### src/rtl/unary_pkg.sv
// Shared types and constants for the unary serial encoder.
// Holds the FSM state enum, the code-mode selectors and the compare-width helper.
package unary_pkg;

  typedef enum logic {
    IDLE = 1'b0,
    EMIT = 1'b1
  } state_t;

  localparam int MODE_THERM  = 0;
  localparam int MODE_ONEHOT = 1;

  // Width that holds both the full input value and any code index without truncation.
  function automatic int cmp_width(input int din, input int len);
    return (din > $clog2(len) + 1) ? din : $clog2(len) + 1;
  endfunction

endpackage

### src/rtl/unary_chunk.sv
// Combinational slice of a thermometer/one-hot code: produces the W code bits of beat k.
// Values at or beyond LEN clamp naturally because no code index ever reaches them.
module unary_chunk
  import unary_pkg::*;
#(
  parameter int DIN  = 6,
  parameter int LEN  = 32,
  parameter int W    = 8,
  parameter int KW   = 2,
  parameter int MODE = MODE_THERM
) (
  input  logic [DIN-1:0] val,
  input  logic [KW-1:0]  k,
  output logic [W-1:0]   chunk
);

  localparam int CW = cmp_width(DIN, LEN);

  logic [CW-1:0] val_ext;
  logic [CW-1:0] base;

  always_comb begin
    val_ext = CW'(val);
    base    = CW'(k) * CW'(W);
    chunk   = '0;
    for (int i = 0; i < W; i++) begin
      if (MODE == MODE_ONEHOT) chunk[i] = ((base + CW'(i)) == val_ext);
      else                     chunk[i] = ((base + CW'(i)) <  val_ext);
    end
  end

endmodule

### src/rtl/unary_serial.sv
// Unary (thermometer / one-hot) serializer: accepts a value, emits LEN code bits
// as LEN/W beats of W bits, with a last-beat flag in the top bit of dout_data.
//
// state | meaning
// IDLE  | no value held, ready for input
// EMIT  | value held, beats k..NB-1 pending
module unary_serial
  import unary_pkg::*;
#(
  parameter int DIN  = 6,
  parameter int LEN  = 32,
  parameter int W    = 8,
  parameter int MODE = MODE_THERM
) (
  input  logic           clk,
  input  logic           rst,
  input  logic           din_valid,
  output logic           din_ready,
  input  logic [DIN-1:0] din_data,
  output logic           dout_valid,
  input  logic           dout_ready,
  output logic [W:0]     dout_data
);

  localparam int NB = LEN / W;
  localparam int KW = (NB > 1) ? $clog2(NB) : 1;
  localparam logic [KW-1:0] K_LAST = KW'(NB - 1);

  state_t         state, state_nxt;
  logic [DIN-1:0] val, val_nxt;
  logic [KW-1:0]  k, k_nxt;
  logic           last;
  logic [W-1:0]   chunk;

  unary_chunk #(
    .DIN  (DIN),
    .LEN  (LEN),
    .W    (W),
    .KW   (KW),
    .MODE (MODE)
  ) u_chunk (
    .val   (val),
    .k     (k),
    .chunk (chunk)
  );

  always_ff @(posedge clk) begin
    if (rst) begin
      state <= IDLE;
      val   <= '0;
      k     <= '0;
    end else begin
      state <= state_nxt;
      val   <= val_nxt;
      k     <= k_nxt;
    end
  end

  always_comb begin
    state_nxt  = state;
    val_nxt    = val;
    k_nxt      = k;
    last       = (k == K_LAST);
    din_ready  = 1'b0;
    dout_valid = 1'b0;
    dout_data  = '0;
    unique case (state)
      IDLE: begin
        din_ready = 1'b1;
        if (din_valid) begin
          val_nxt   = din_data;
          k_nxt     = '0;
          state_nxt = EMIT;
        end
      end
      EMIT: begin
        dout_valid = 1'b1;
        dout_data  = {last, chunk};
        // Accept the next value only as the final beat leaves, so streams have no bubbles.
        din_ready  = dout_ready && last;
        if (dout_ready) begin
          if (!last) begin
            k_nxt = k + KW'(1);
          end else if (din_valid) begin
            val_nxt = din_data;
            k_nxt   = '0;
          end else begin
            state_nxt = IDLE;
          end
        end
      end
      default: state_nxt = IDLE;
    endcase
  end

endmodule

### config.mk
export PLATFORM = asap7
export DESIGN_NAME = unary_serial
export DESIGN_NICKNAME = d
export VERILOG_FILES = /design/src/rtl/unary_pkg.sv /design/src/rtl/unary_chunk.sv /design/src/rtl/unary_serial.sv
export SDC_FILE = /design/constraint.sdc
export NUM_CORES = 1
export LEC_CHECK = 0
export BUFFER_PORTS_ARGS = -buffer_cell BUFx2_ASAP7_75t_R
export CORE_MARGIN = 1.5
export CORE_UTILIZATION = 51
export CORNER = TC
export CTS_CLUSTER_DIAMETER = 5
export DETAILED_ROUTE_END_ITERATION = 7
export GPL_ROUTABILITY_DRIVEN = 1
export PLACE_DENSITY = 0.84
export SLEW_MARGIN = 10
export SYNTH_ARGS = -nofsm -noshare
export SYNTH_HDL_FRONTEND = slang
export SYNTH_SLANG_ARGS = --single-unit
### constraint.sdc
# times in ps, capacitances in fF
create_clock -name clk -period 230 [get_ports clk]
set_input_delay 0 -clock clk [delete_from_list [all_inputs] [get_ports clk]]
set_output_delay 0 -clock clk [all_outputs]
set_load 2 [all_outputs]
# After elaboration in Yosys (flattened, before gate mapping)
# Index checks and enable logic that the tools add are counted.
# op_classes
n_reduce_logical	2
eq_ne	3
n_mux	15
bitwise	1
magnitude_cmp	8
addsub	8
# op_table
operator	count
< comparator 6 bit	7
adder 5 x 3 -> 6 bit, second input constant	4
two-way mux 6 bit	3
adder 5 x 2 -> 6 bit, second input constant	2
one-hot mux 6 bit (2 select lines)	1
two-way mux 9 bit	1
adder 5 x 1 -> 6 bit, second input constant	1
< comparator 5 x 6 -> 1 bit	1
two-way mux 2 bit	3
two-way mux 1 bit	4
one-hot mux 1 bit (2 select lines)	2
one-hot mux 2 bit (2 select lines)	1
adder 2 x 1 -> 2 bit, second input constant	1
== test 2 bit, second input constant	1
!= test 2 x 1 -> 1 bit, second input constant	1
!= test 2 bit, second input constant	1
AND reduction 2 bit	1
logical AND 1 bit	1
inverter 1 bit	1
# word_totals
regBits	9
inputBits	10

# Logic depth before layout (Yosys ltp)
# Gate-level depths: netlist of the first run.
# logic_depth
ltp_word	4
depth_mapped	5

# By module
# From an unflattened synthesis of the first run, not the netlist that was laid out.
# hier_totals
cells_unflattened	85
area_unflattened_um2	10.046
# by_module_without_submodules
module	cells_each	seq_area_each_um2	instances	area_each_um2
unary_serial	57	2.624	1	7.217
unary_chunk	28	0.000	1	2.829

# Worst setup path before layout of the first run
# OpenSTA, ideal clock, no wires.
# synth_path
kind	reg-to-reg
startpoint	reg k[1]
endpoint	reg val[2]
t_arrival_ps	183.4
stages_incl_launch_ff	6
setup_slack_ps	29.4
n_path_buf	1
period_less_slack_ps	200.6
path_cell_list	DFFHQNx1 INVx4 AO31x2 BUFx12f AND4x1 AO21x2
# synth_via
elab_chain_cells	3
# synth_rtl
item	line	text
from (decl)	unary_serial.sv:31	logic [KW-1:0] k, k_nxt;
from (signal assigned)	unary_serial.sv:55	k <= k_nxt;
== test 2 bit	unary_serial.sv:63	last = (k == K_LAST);
!= test 2 x 1 -> 1 bit (no line)	-	
AND reduction 2 bit (no line)	-	
to (signal assigned)	unary_serial.sv:54	val <= val_nxt;
to (decl)	unary_serial.sv:30	logic [DIN-1:0] val, val_nxt;
# Every way passes these cells.
# A chain may end at the register's enable or synchronous reset.

# Final worst setup path of the first run
# layout_path
startpoint	reg k[1]
endpoint	out dout_data[1]
# layout_via
elab_chain_cells	3
# layout_rtl
item	line	text
adder 5 x 1 -> 6 bit	unary_chunk.sv:28	else chunk[i] = ((base + CW'(i)) < val_ext);
< comparator 6 bit	unary_chunk.sv:28	
two-way mux 9 bit	unary_serial.sv:67	unique case (state)
to (decl)	unary_serial.sv:22	output logic [W:0] dout_data
# Every way passes these cells.

==> impl_metrics.env, run 1 <==
export IMPL_crit_type="register to output pin"
export IMPL_peakVddDrop_uv=3130
export IMPL_swShare_pct=30.3
export IMPL_async_flop_share_pct=0
export IMPL_relSlewSlack_pct=81.6
export IMPL_die_y_um=7.25
export IMPL_avgSynthCellArea_um2=0.130
export IMPL_hpwl_um=143
export IMPL_area_sequential_um2=2.62
export IMPL_core_area_um2=17.1
export IMPL_root_buffer="BUFx2"
export IMPL_timing_final_crit_share_pct=103
export IMPL_crit_fanout=4
export IMPL_wl_per_cell_um=1.36
export IMPL_routed_wirelength_um=187
export IMPL_area_growth_syn_to_layout_pct=37.6
export IMPL_antennaDiodeCount=0
export IMPL_yosysUniqueCellTypes=24
export IMPL_status="finished, violations left"
export IMPL_syn_nets=81
export IMPL_synthTopCellsByArea="DFFHQNx1, OA211x2, AO21x1"
export IMPL_arrival_ps=236
export IMPL_path_clk_slew_ps=18
export IMPL_die_w_um=7.25
export IMPL_yosysWarnings=1
export IMPL_hold_viol=0
export IMPL_clockPowerShare_pct=23.6
export IMPL_htreeDepth=1
export IMPL_insertion_delay_ps=39
export IMPL_clock_sinks=9
export IMPL_rsz0062_at_grt="true"
export IMPL_drc=0
export IMPL_routabilityCongestion=0.509
export IMPL_detail_route_antenna_nets=0
export IMPL_grt_pass1_vias=794
export IMPL_portBuffers=20
export IMPL_cp_end_kind="output pin"
export IMPL_fillers=98
export IMPL_total_power_w=0.000141
export IMPL_p_seq_share_pct=38.7
export IMPL_nets=118
export IMPL_drt_pass1_iter_count=2
export IMPL_clockBufferDepth=2
export IMPL_start_kind="register"
export IMPL_netlist_top_cell_by_area="DFFHQNx1"
export IMPL_final_util_pct=74.2
export IMPL_start_util_pct=53.9
export IMPL_drt_iter0_markers=2
export IMPL_leakage_nw=11.5
export IMPL_cts_made_buffers=3
export IMPL_powerDensity_mw_per_mm2=11200
export IMPL_io_pin_count=21
export IMPL_violations="negative setup slack"
export IMPL_grt_max_degree=10
export IMPL_finClkSkew_ps=2.58
export IMPL_fmax_mhz=4240
export IMPL_final_cell_mix="BUFx2, BUFx3, INVx1, DFFHQNx1, AO21x1"
export IMPL_layout_cells_most_common="BUFx2"
export IMPL_cap_violations=0
export IMPL_tritoncts="built"
export IMPL_p_sw_w=0.0000428
export IMPL_synth_area_um2=9.20
export IMPL_ys_seq_area_share_pct=28.5
export IMPL_pwr_share_comb_pct=37.6
export IMPL_setup_violations=7
export IMPL_holdWs_ps=2.96
export IMPL_synth_seq_cells=9
export IMPL_vias_per_cell=5.85
export IMPL_synth_main_ff_cell="DFFHQNx1"
export IMPL_grt_ovfl_total=0
export IMPL_power_internal_w=0.0000983
export IMPL_synth_cells=71
export IMPL_fin_tns_setup_ps=-26.9
export IMPL_track_usage_pct=4.53
export IMPL_finalMaxSlewViolations=0
export IMPL_fin_ws_ps=-5.76
export IMPL_multi_input_area_um2=5.48
export IMPL_r2r_slack_ps=9
export IMPL_grt_pass1_wl_um=302
export IMPL_route_vias_total=802
export IMPL_hp_class="primary input to register"
export IMPL_min_period_ps=236
export IMPL_final_layout_size_suffix_gt1_share_pct=62.6
export IMPL_crit_required_ps=230
export IMPL_dieArea_um2=52.5
export IMPL_synth_top_cell_area_share_pct=28.5
export IMPL_worst_pin_slew_ps=59.0
export IMPL_num_rows=15
==> sequential cells by signal, summed over array words and instances (netlist names) <==
| register | cells |
|---|---|
| k | 2 |
| state | 1 |
| val | 6 |
==> layout make-up <==
| type | count | area share, % |
|---|---|---|
| Multi-Input combinational cell | 48 | 43.3 |
| Timing Repair Buffer | 35 | 22.4 |
| Sequential cell | 9 | 20.7 |
| Tap cell | 30 | 6.91 |
| Inverter | 11 | 4.38 |
| Clock buffer | 4 | 2.30 |
==> what timing repair did <==
action,CTS,global route
endpoints found under the hold margin,7,0
hold buffers,8,0
setup buffers,3,2
setup endpoints to repair,7,8
pin swaps,2,0
gates resized for setup,8,1
==> kinds of logic after synthesis <==
group	share of synthesized area, %
AO/OA/AOI/OAI	34.5
adder cells (fa/ha/maj)	1.43
flip-flops	28.5
buffers and inverters	12.0
AND/OR/NAND/NOR	18.2
XOR/XNOR	5.23
==> synthesized netlist by cell type, types with 2 or more instances <==
library cell and count:
NOR2x1 4, XNOR2x2 3, INVx1 9, DFFHQNx1 9
BUFx6f 2, AO31x2 2, OR3x1 2, AO21x1 9
OA211x2 7, AOI21x1 6, OA21x2 3, AND2x2 3
==> path summary, 6_finish.rpt <==
kind	startpoint	to	depth (start not counted)
max reg2reg	k[1]$_SDFFE_PP0P_	val[2]$_SDFFE_PP0P_	6
min reg2reg	val[2]$_SDFFE_PP0P_	val[2]$_SDFFE_PP0P_	2
min	din_valid	state$_SDFF_PP0_	3
max	k[1]$_SDFFE_PP0P_	dout_data[1]	5
==> power by group through the flow <==
stage / combinational (W) / clock, W / sequential [W]
after floorplan: 0.0000377 / 0 / 0.0000558
after global placement: 0.0000450 / 0 / 0.0000560
after detailed placement: 0.0000454 / 0 / 0.0000562
after CTS: 0.0000526 / 0.0000336 / 0.0000547
after global routing: 0.0000552 / 0.0000350 / 0.0000550
final: 0.0000531 / 0.0000334 / 0.0000547
==> critical path, stage by stage, from the launching register on <==
cell,delay (ps)
DFFHQNx1,68
XNOR2x2,37
AND3x4,30
AND3x1,27
NOR2x1,11
BUFx3,22
==> metrics by stage <==
step / setup WS (ps) / cells / instance area, um2
3_3_place_gp: 24.3 / 120 / 11.2
4_1_cts: -6.10 / 135 / 12.5
2_1_floorplan: 29.4 / 71 / 9.20
5_1_grt: -12.0 / 137 / 12.7
3_5_place_dp: 21.7 / 120 / 11.2
6_report: -5.76 / 137 / 12.7
==> layer usage <==
layer | track usage [%] | wire length, um | up-vias
M6 | 0 | 0 | 0
M1 | - | - | 316
M4 | 2.27 | 19 | 17
M3 | 9.82 | 95 | 58
M5 | 1.90 | 8 | 0
M7 | 0 | 0 | -
M2 | 8.05 | 63 | 411
Power figures use the tool's default switching activity.
==> run 2, diff against run 1 <==
--- a/config.mk
+++ b/config.mk
@@ -12,7 +12,7 @@
 export CTS_CLUSTER_DIAMETER = 5
 export DETAILED_ROUTE_END_ITERATION = 7
 export GPL_ROUTABILITY_DRIVEN = 1
-export PLACE_DENSITY = 0.84
+export PLACE_DENSITY = 0.77
 export SLEW_MARGIN = 10
 export SYNTH_ARGS = -nofsm -noshare
 export SYNTH_HDL_FRONTEND = slang
==> impl_metrics.env, run 2 (synthesis results as in run 1) <==
export IMPL_status="finished, violations left"
export IMPL_violations="negative setup slack"
export IMPL_area_sequential_um2=2.62
export IMPL_die_y_um=7.25
export IMPL_worstRegToRegCells=5
export IMPL_cp_end_kind="output pin"
export IMPL_multi_input_area_um2=5.48
export IMPL_crit_required_ps=230
export IMPL_arrival_ps=238
export IMPL_fillers=96
export IMPL_finalMaxSlewViolations=0
export IMPL_dieArea_um2=52.5
export IMPL_total_power_w=0.000140
export IMPL_postLayoutCellArea_um2=12.4
export IMPL_holdWs_ps=2.07
export IMPL_antennaDiodeCount=0
export IMPL_io_pin_count=21
export IMPL_cap_violations=0
export IMPL_root_buffer="BUFx2"
export IMPL_hold_viol=0
export IMPL_vias_per_cell=5.63
export IMPL_area_growth_syn_to_layout_pct=34.5
export IMPL_largest_reg_flops=6
export IMPL_dpl_instance_area_um2=11.2
export IMPL_insertion_delay_ps=39
export IMPL_crit_type="register to output pin"
export IMPL_grt_pass1_vias=745
export IMPL_detail_route_antenna_nets=0
export IMPL_rsz0062_at_grt="true"
export IMPL_r2r_start="k[0]$_SDFFE_PP0P_"
export IMPL_crit_fanout=4
export IMPL_hp_class="primary input to register"
export IMPL_fin_ws_ps=-8.04
export IMPL_r2r_slack_ps=23
export IMPL_final_cell_mix="BUFx2, BUFx3, INVx1, DFFHQNx1, AO21x1"
export IMPL_grt_pass1_wl_um=303
export IMPL_cts_made_buffers=3
export IMPL_endpoint="dout_data[0]"
export IMPL_crit_start="k[0]$_SDFFE_PP0P_"
export IMPL_nets=115
export IMPL_grt_max_degree=10
export IMPL_layout_cells_most_common="BUFx2"
export IMPL_timing_final_crit_share_pct=103
export IMPL_htreeDepth=1
export IMPL_finClkSkew_ps=2.68
export IMPL_clock_sinks=9
export IMPL_fmax_mhz=4200
export IMPL_drc=0
export IMPL_path_clk_slew_ps=19
export IMPL_clockBufferDepth=2
export IMPL_routabilityCongestion=0.508
export IMPL_relSlewSlack_pct=81.7
export IMPL_leakage_nw=10.9
export IMPL_place_ws_ps=18.0
export IMPL_largestRegisters="val: 6 flops, k: 2 flops, state: 1 flops"
export IMPL_num_rows=15
export IMPL_worst_pin_slew_ps=58.4
export IMPL_drt_iter0_markers=22
export IMPL_track_usage_pct=4.59
export IMPL_regMostFlops="val"
export IMPL_powerDensity_mw_per_mm2=11300
export IMPL_setup_violations=7
export IMPL_grt_ovfl_total=0
export IMPL_wl_per_cell_um=1.34
export IMPL_route_vias_total=755
export IMPL_final_layout_size_suffix_gt1_share_pct=61.5
export IMPL_tritoncts="built"
export IMPL_die_w_um=7.25
export IMPL_drt_pass1_iter_count=2
export IMPL_start_util_pct=53.9
export IMPL_hpwl_um=141
export IMPL_core_area_um2=17.1
export IMPL_rr_endpoint="val[2]$_SDFFE_PP0P_"
export IMPL_start_kind="register"
export IMPL_routed_wirelength_um=180
export IMPL_min_period_ps=238
export IMPL_portBuffers=20
export IMPL_peakVddDrop_uv=3430
export IMPL_min_path_cells=3
-- run 2: cell type report --
| class | count | area share [%] |
|---|---|---|
| multi-input combinational | 48 | 44.3 |
| sequential | 9 | 21.2 |
| timing repair buffer | 32 | 20.6 |
| tap | 30 | 7.07 |
| inverter | 11 | 4.48 |
| clock buffer | 4 | 2.36 |
-- run 2: timing repair --
item                                   in CTS  in global routing
resized for setup                           8                  0
setup endpoints to repair                   7                  7
pin swaps                                   3                  1
hold buffers                                8                  0
setup buffers                               2                  0
endpoints found under the hold margin       7                  0
-- run 2: where the power goes --
group          internal [W]  switching (W)  total [W]
Sequential        0.0000500     0.00000462  0.0000547
Clock             0.0000176      0.0000161  0.0000337
Combinational     0.0000300      0.0000221  0.0000521
Total             0.0000977      0.0000428   0.000140
-- run 2: routing by layer --
| metal | GRT usage, % | part of all wire, % | wire length, um | vias to the layer above |
|---|---|---|---|---|
| M7 | 0 | 0 | 0 | - |
| M6 | 0 | 0 | 0 | 0 |
| M5 | 3.38 | 7.8 | 14 | 0 |
| M4 | 1.46 | 7.8 | 14 | 17 |
| M3 | 9.08 | 46 | 83 | 39 |
| M2 | 8.63 | 37 | 67 | 389 |
| M1 | - | - | - | 310 |
-- run 2: how the worst min path moves through the flow --
| stage | from | endpoint | slack [ps] |
|---|---|---|---|
| 4_1_cts | din_valid | state$_SDFF_PP0_ | 1 |
| 5_1_grt | din_valid | state$_SDFF_PP0_ | 3 |
| 3_3_place_gp | rst | state$_SDFF_PP0_ | 17 |
| 2_1_floorplan | rst | state$_SDFF_PP0_ | -5 |
| 6_report | din_valid | state$_SDFF_PP0_ | 2 |
| 3_5_place_dp | rst | state$_SDFF_PP0_ | 17 |
-- run 2: critical path, stage by stage (launching register included) --
cell      delay (ps)
DFFHQNx1          70
XNOR2x2           44
AND3x4            28
AND2x4            22
AOI21x1           12
BUFx3             22
-- run 2: through the flow --
| step | setup TNS (ps) | instances | util, % |
|---|---|---|---|
| after global placement | 0 | 120 | 65.4 |
| final | -39.9 | 134 | 72.6 |
| after detailed placement | 0 | 120 | 65.4 |
| after global routing | -95.1 | 134 | 72.6 |
| after floorplan | 0 | 71 | - |
| after CTS | -40.5 | 134 | 72.6 |
==> run 3, diff against run 2 <==
--- a/config.mk
+++ b/config.mk
@@ -7,12 +7,12 @@
 export LEC_CHECK = 0
 export BUFFER_PORTS_ARGS = -buffer_cell BUFx2_ASAP7_75t_R
 export CORE_MARGIN = 1.5
-export CORE_UTILIZATION = 51
+export CORE_UTILIZATION = 55
 export CORNER = TC
 export CTS_CLUSTER_DIAMETER = 5
 export DETAILED_ROUTE_END_ITERATION = 7
 export GPL_ROUTABILITY_DRIVEN = 1
-export PLACE_DENSITY = 0.77
+export PLACE_DENSITY = 0.82
 export SLEW_MARGIN = 10
 export SYNTH_ARGS = -nofsm -noshare
 export SYNTH_HDL_FRONTEND = slang
==> constraint.sdc (replaced) <==
# times in ps, capacitances in fF
create_clock -name clk -period 295 [get_ports clk]
set_input_delay 0 -clock clk [delete_from_list [all_inputs] [get_ports clk]]
set_output_delay 0 -clock clk [all_outputs]
set_load 2 [all_outputs]
==> impl_metrics.env, run 3 (synthesis results as in run 1) <==
export IMPL_cp_slowest_cell="DFFHQNx1"
export IMPL_tritoncts="built"
export IMPL_cap_violations=0
export IMPL_track_usage_pct=4.46
export IMPL_fin_tns_setup_ps=0
export IMPL_num_rows=14
export IMPL_finClkSkew_ps=1.28
export IMPL_grt_max_degree=10
export IMPL_start_kind="register"
export IMPL_min_period_ps=265
export IMPL_htreeDepth=1
export IMPL_regMostFlops="val"
export IMPL_holdWs_ps=2.77
export IMPL_routabilityCongestion=0.498
export IMPL_hpwl_um=134
export IMPL_grt_pass1_vias=720
export IMPL_dpl_instance_area_um2=10.9
export IMPL_powerDensity_mw_per_mm2=8910
export IMPL_clockBufferDepth=2
export IMPL_slowest_delay_ps=82
export IMPL_dieArea_um2=50.3
export IMPL_clock_sinks=9
export IMPL_finalMaxSlewViolations=0
export IMPL_worst_pin_slew_ps=76.9
export IMPL_leakage_nw=9.78
export IMPL_wl_m4_um=13
export IMPL_area_growth_syn_to_layout_pct=28.2
export IMPL_largestRegisters="val: 6 flops, k: 2 flops, state: 1 flops"
export IMPL_die_w_um=7.09
export IMPL_drt_iter0_markers=45
export IMPL_rsz0062_at_grt="false"
export IMPL_wl_m2_um=65
export IMPL_timing_final_crit_share_pct=89.9
export IMPL_nets=111
export IMPL_crit_required_ps=295
export IMPL_layout_cells_most_common="BUFx2"
export IMPL_largest_reg_flops=6
export IMPL_antennaDiodeCount=0
export IMPL_root_buffer="BUFx2"
export IMPL_drt_pass1_iter_count=4
export IMPL_grt_use_m3_pct=8.13
export IMPL_core_area_um2=15.3
export IMPL_path_clk_slew_ps=17
export IMPL_crit_chain="INVx4 -> OA211x2 -> AO21x1 -> AOI21x1 -> BUFx2"
export IMPL_use_m2_pct=9.65
export IMPL_m4_usage_pct=1.25
export IMPL_dr_wl_m3_um=78
export IMPL_postLayoutCellArea_um2=11.8
export IMPL_routed_wirelength_um=165
export IMPL_wl_per_cell_um=1.29
export IMPL_cts_made_buffers=3
export IMPL_arrival_ps=265
export IMPL_hold_viol=0
export IMPL_io_pin_count=21
export IMPL_insertion_delay_ps=38
export IMPL_crit_type="register to output pin"
export IMPL_detail_route_antenna_nets=0
export IMPL_start_util_pct=60.1
export IMPL_final_layout_size_suffix_gt1_share_pct=59.0
export IMPL_vias_per_cell=5.66
export IMPL_crit_fanout=7
export IMPL_relSlewSlack_pct=76.0
export IMPL_setup_violations=0
export IMPL_grt_busiest_layer="M2"
export IMPL_portBuffers=20
export IMPL_status="complete, no violations"
export IMPL_die_y_um=7.09
export IMPL_hp_class="primary input to register"
export IMPL_route_vias_total=725
export IMPL_peakVddDrop_uv=2090
export IMPL_total_power_w=0.000105
export IMPL_grt_ovfl_total=0
export IMPL_final_cell_mix="BUFx2, INVx1, AO21x1, DFFHQNx1, OA211x2"
export IMPL_fmax_mhz=3770
export IMPL_cp_end_kind="output pin"
export IMPL_grt_pass1_wl_um=293
export IMPL_drc=0
[run 3: per-stage QoR]
stage	instances	setup slack [ps]	utilization (%)
after detailed placement	116	73.9	71.3
after global routing	128	20.8	77.0
after global placement	116	75.0	71.3
final	128	29.9	77.0
after CTS	128	29.9	77.0
after floorplan	71	94.4	-
[run 3: worst paths after layout]
path / depth (start not counted) / slack, ps / to / from
worst max-delay path: 5 / 30 / dout_data[6] / k[1]$_SDFFE_PP0P_
worst min-delay path: 3 / 3 / state$_SDFF_PP0_ / din_valid
worst max register to register: 4 / 91 / val[5]$_SDFFE_PP0P_ / k[1]$_SDFFE_PP0P_
worst min register to register: 2 / 93 / val[2]$_SDFFE_PP0P_ / val[2]$_SDFFE_PP0P_
[run 3: repair_timing]
action	in CTS	in global routing
setup buffers	0	0
gates resized for setup	0	0
hold buffers	8	0
endpoints found under the setup margin	0	0
endpoints found under the hold margin	7	0
[run 3: layer usage]
metal,vias to the layer above,part of all wire [%]
M3,35,47
M6,0,0
M5,0,4.8
M2,374,39
M7,-,0
M1,302,-
M4,14,7.9
[run 3: worst max-delay path, delay by kind of cell, from the launching register on]
| kind | cells | cell delay, ps |
|---|---|---|
| DFF | 1 | 82 |
| buffers and inverters | 2 | 42 |
| AOI/OAI and AO/OA | 3 | 101 |
[run 3: cell type report]
class                      instances  area (um2)
clock buffer                       4       0.292
fill                              87        3.51
inverter                          11       0.554
multi-input combinational         48        5.47
sequential                         9        2.62
tap                               28       0.816
timing repair buffer              28        2.04
[run 3: power breakdown]
part	switching, W	internal, W
clock	0.0000123	0.0000137
combinational	0.0000163	0.0000200
sequential	0.00000368	0.0000390
total	0.0000324	0.0000727
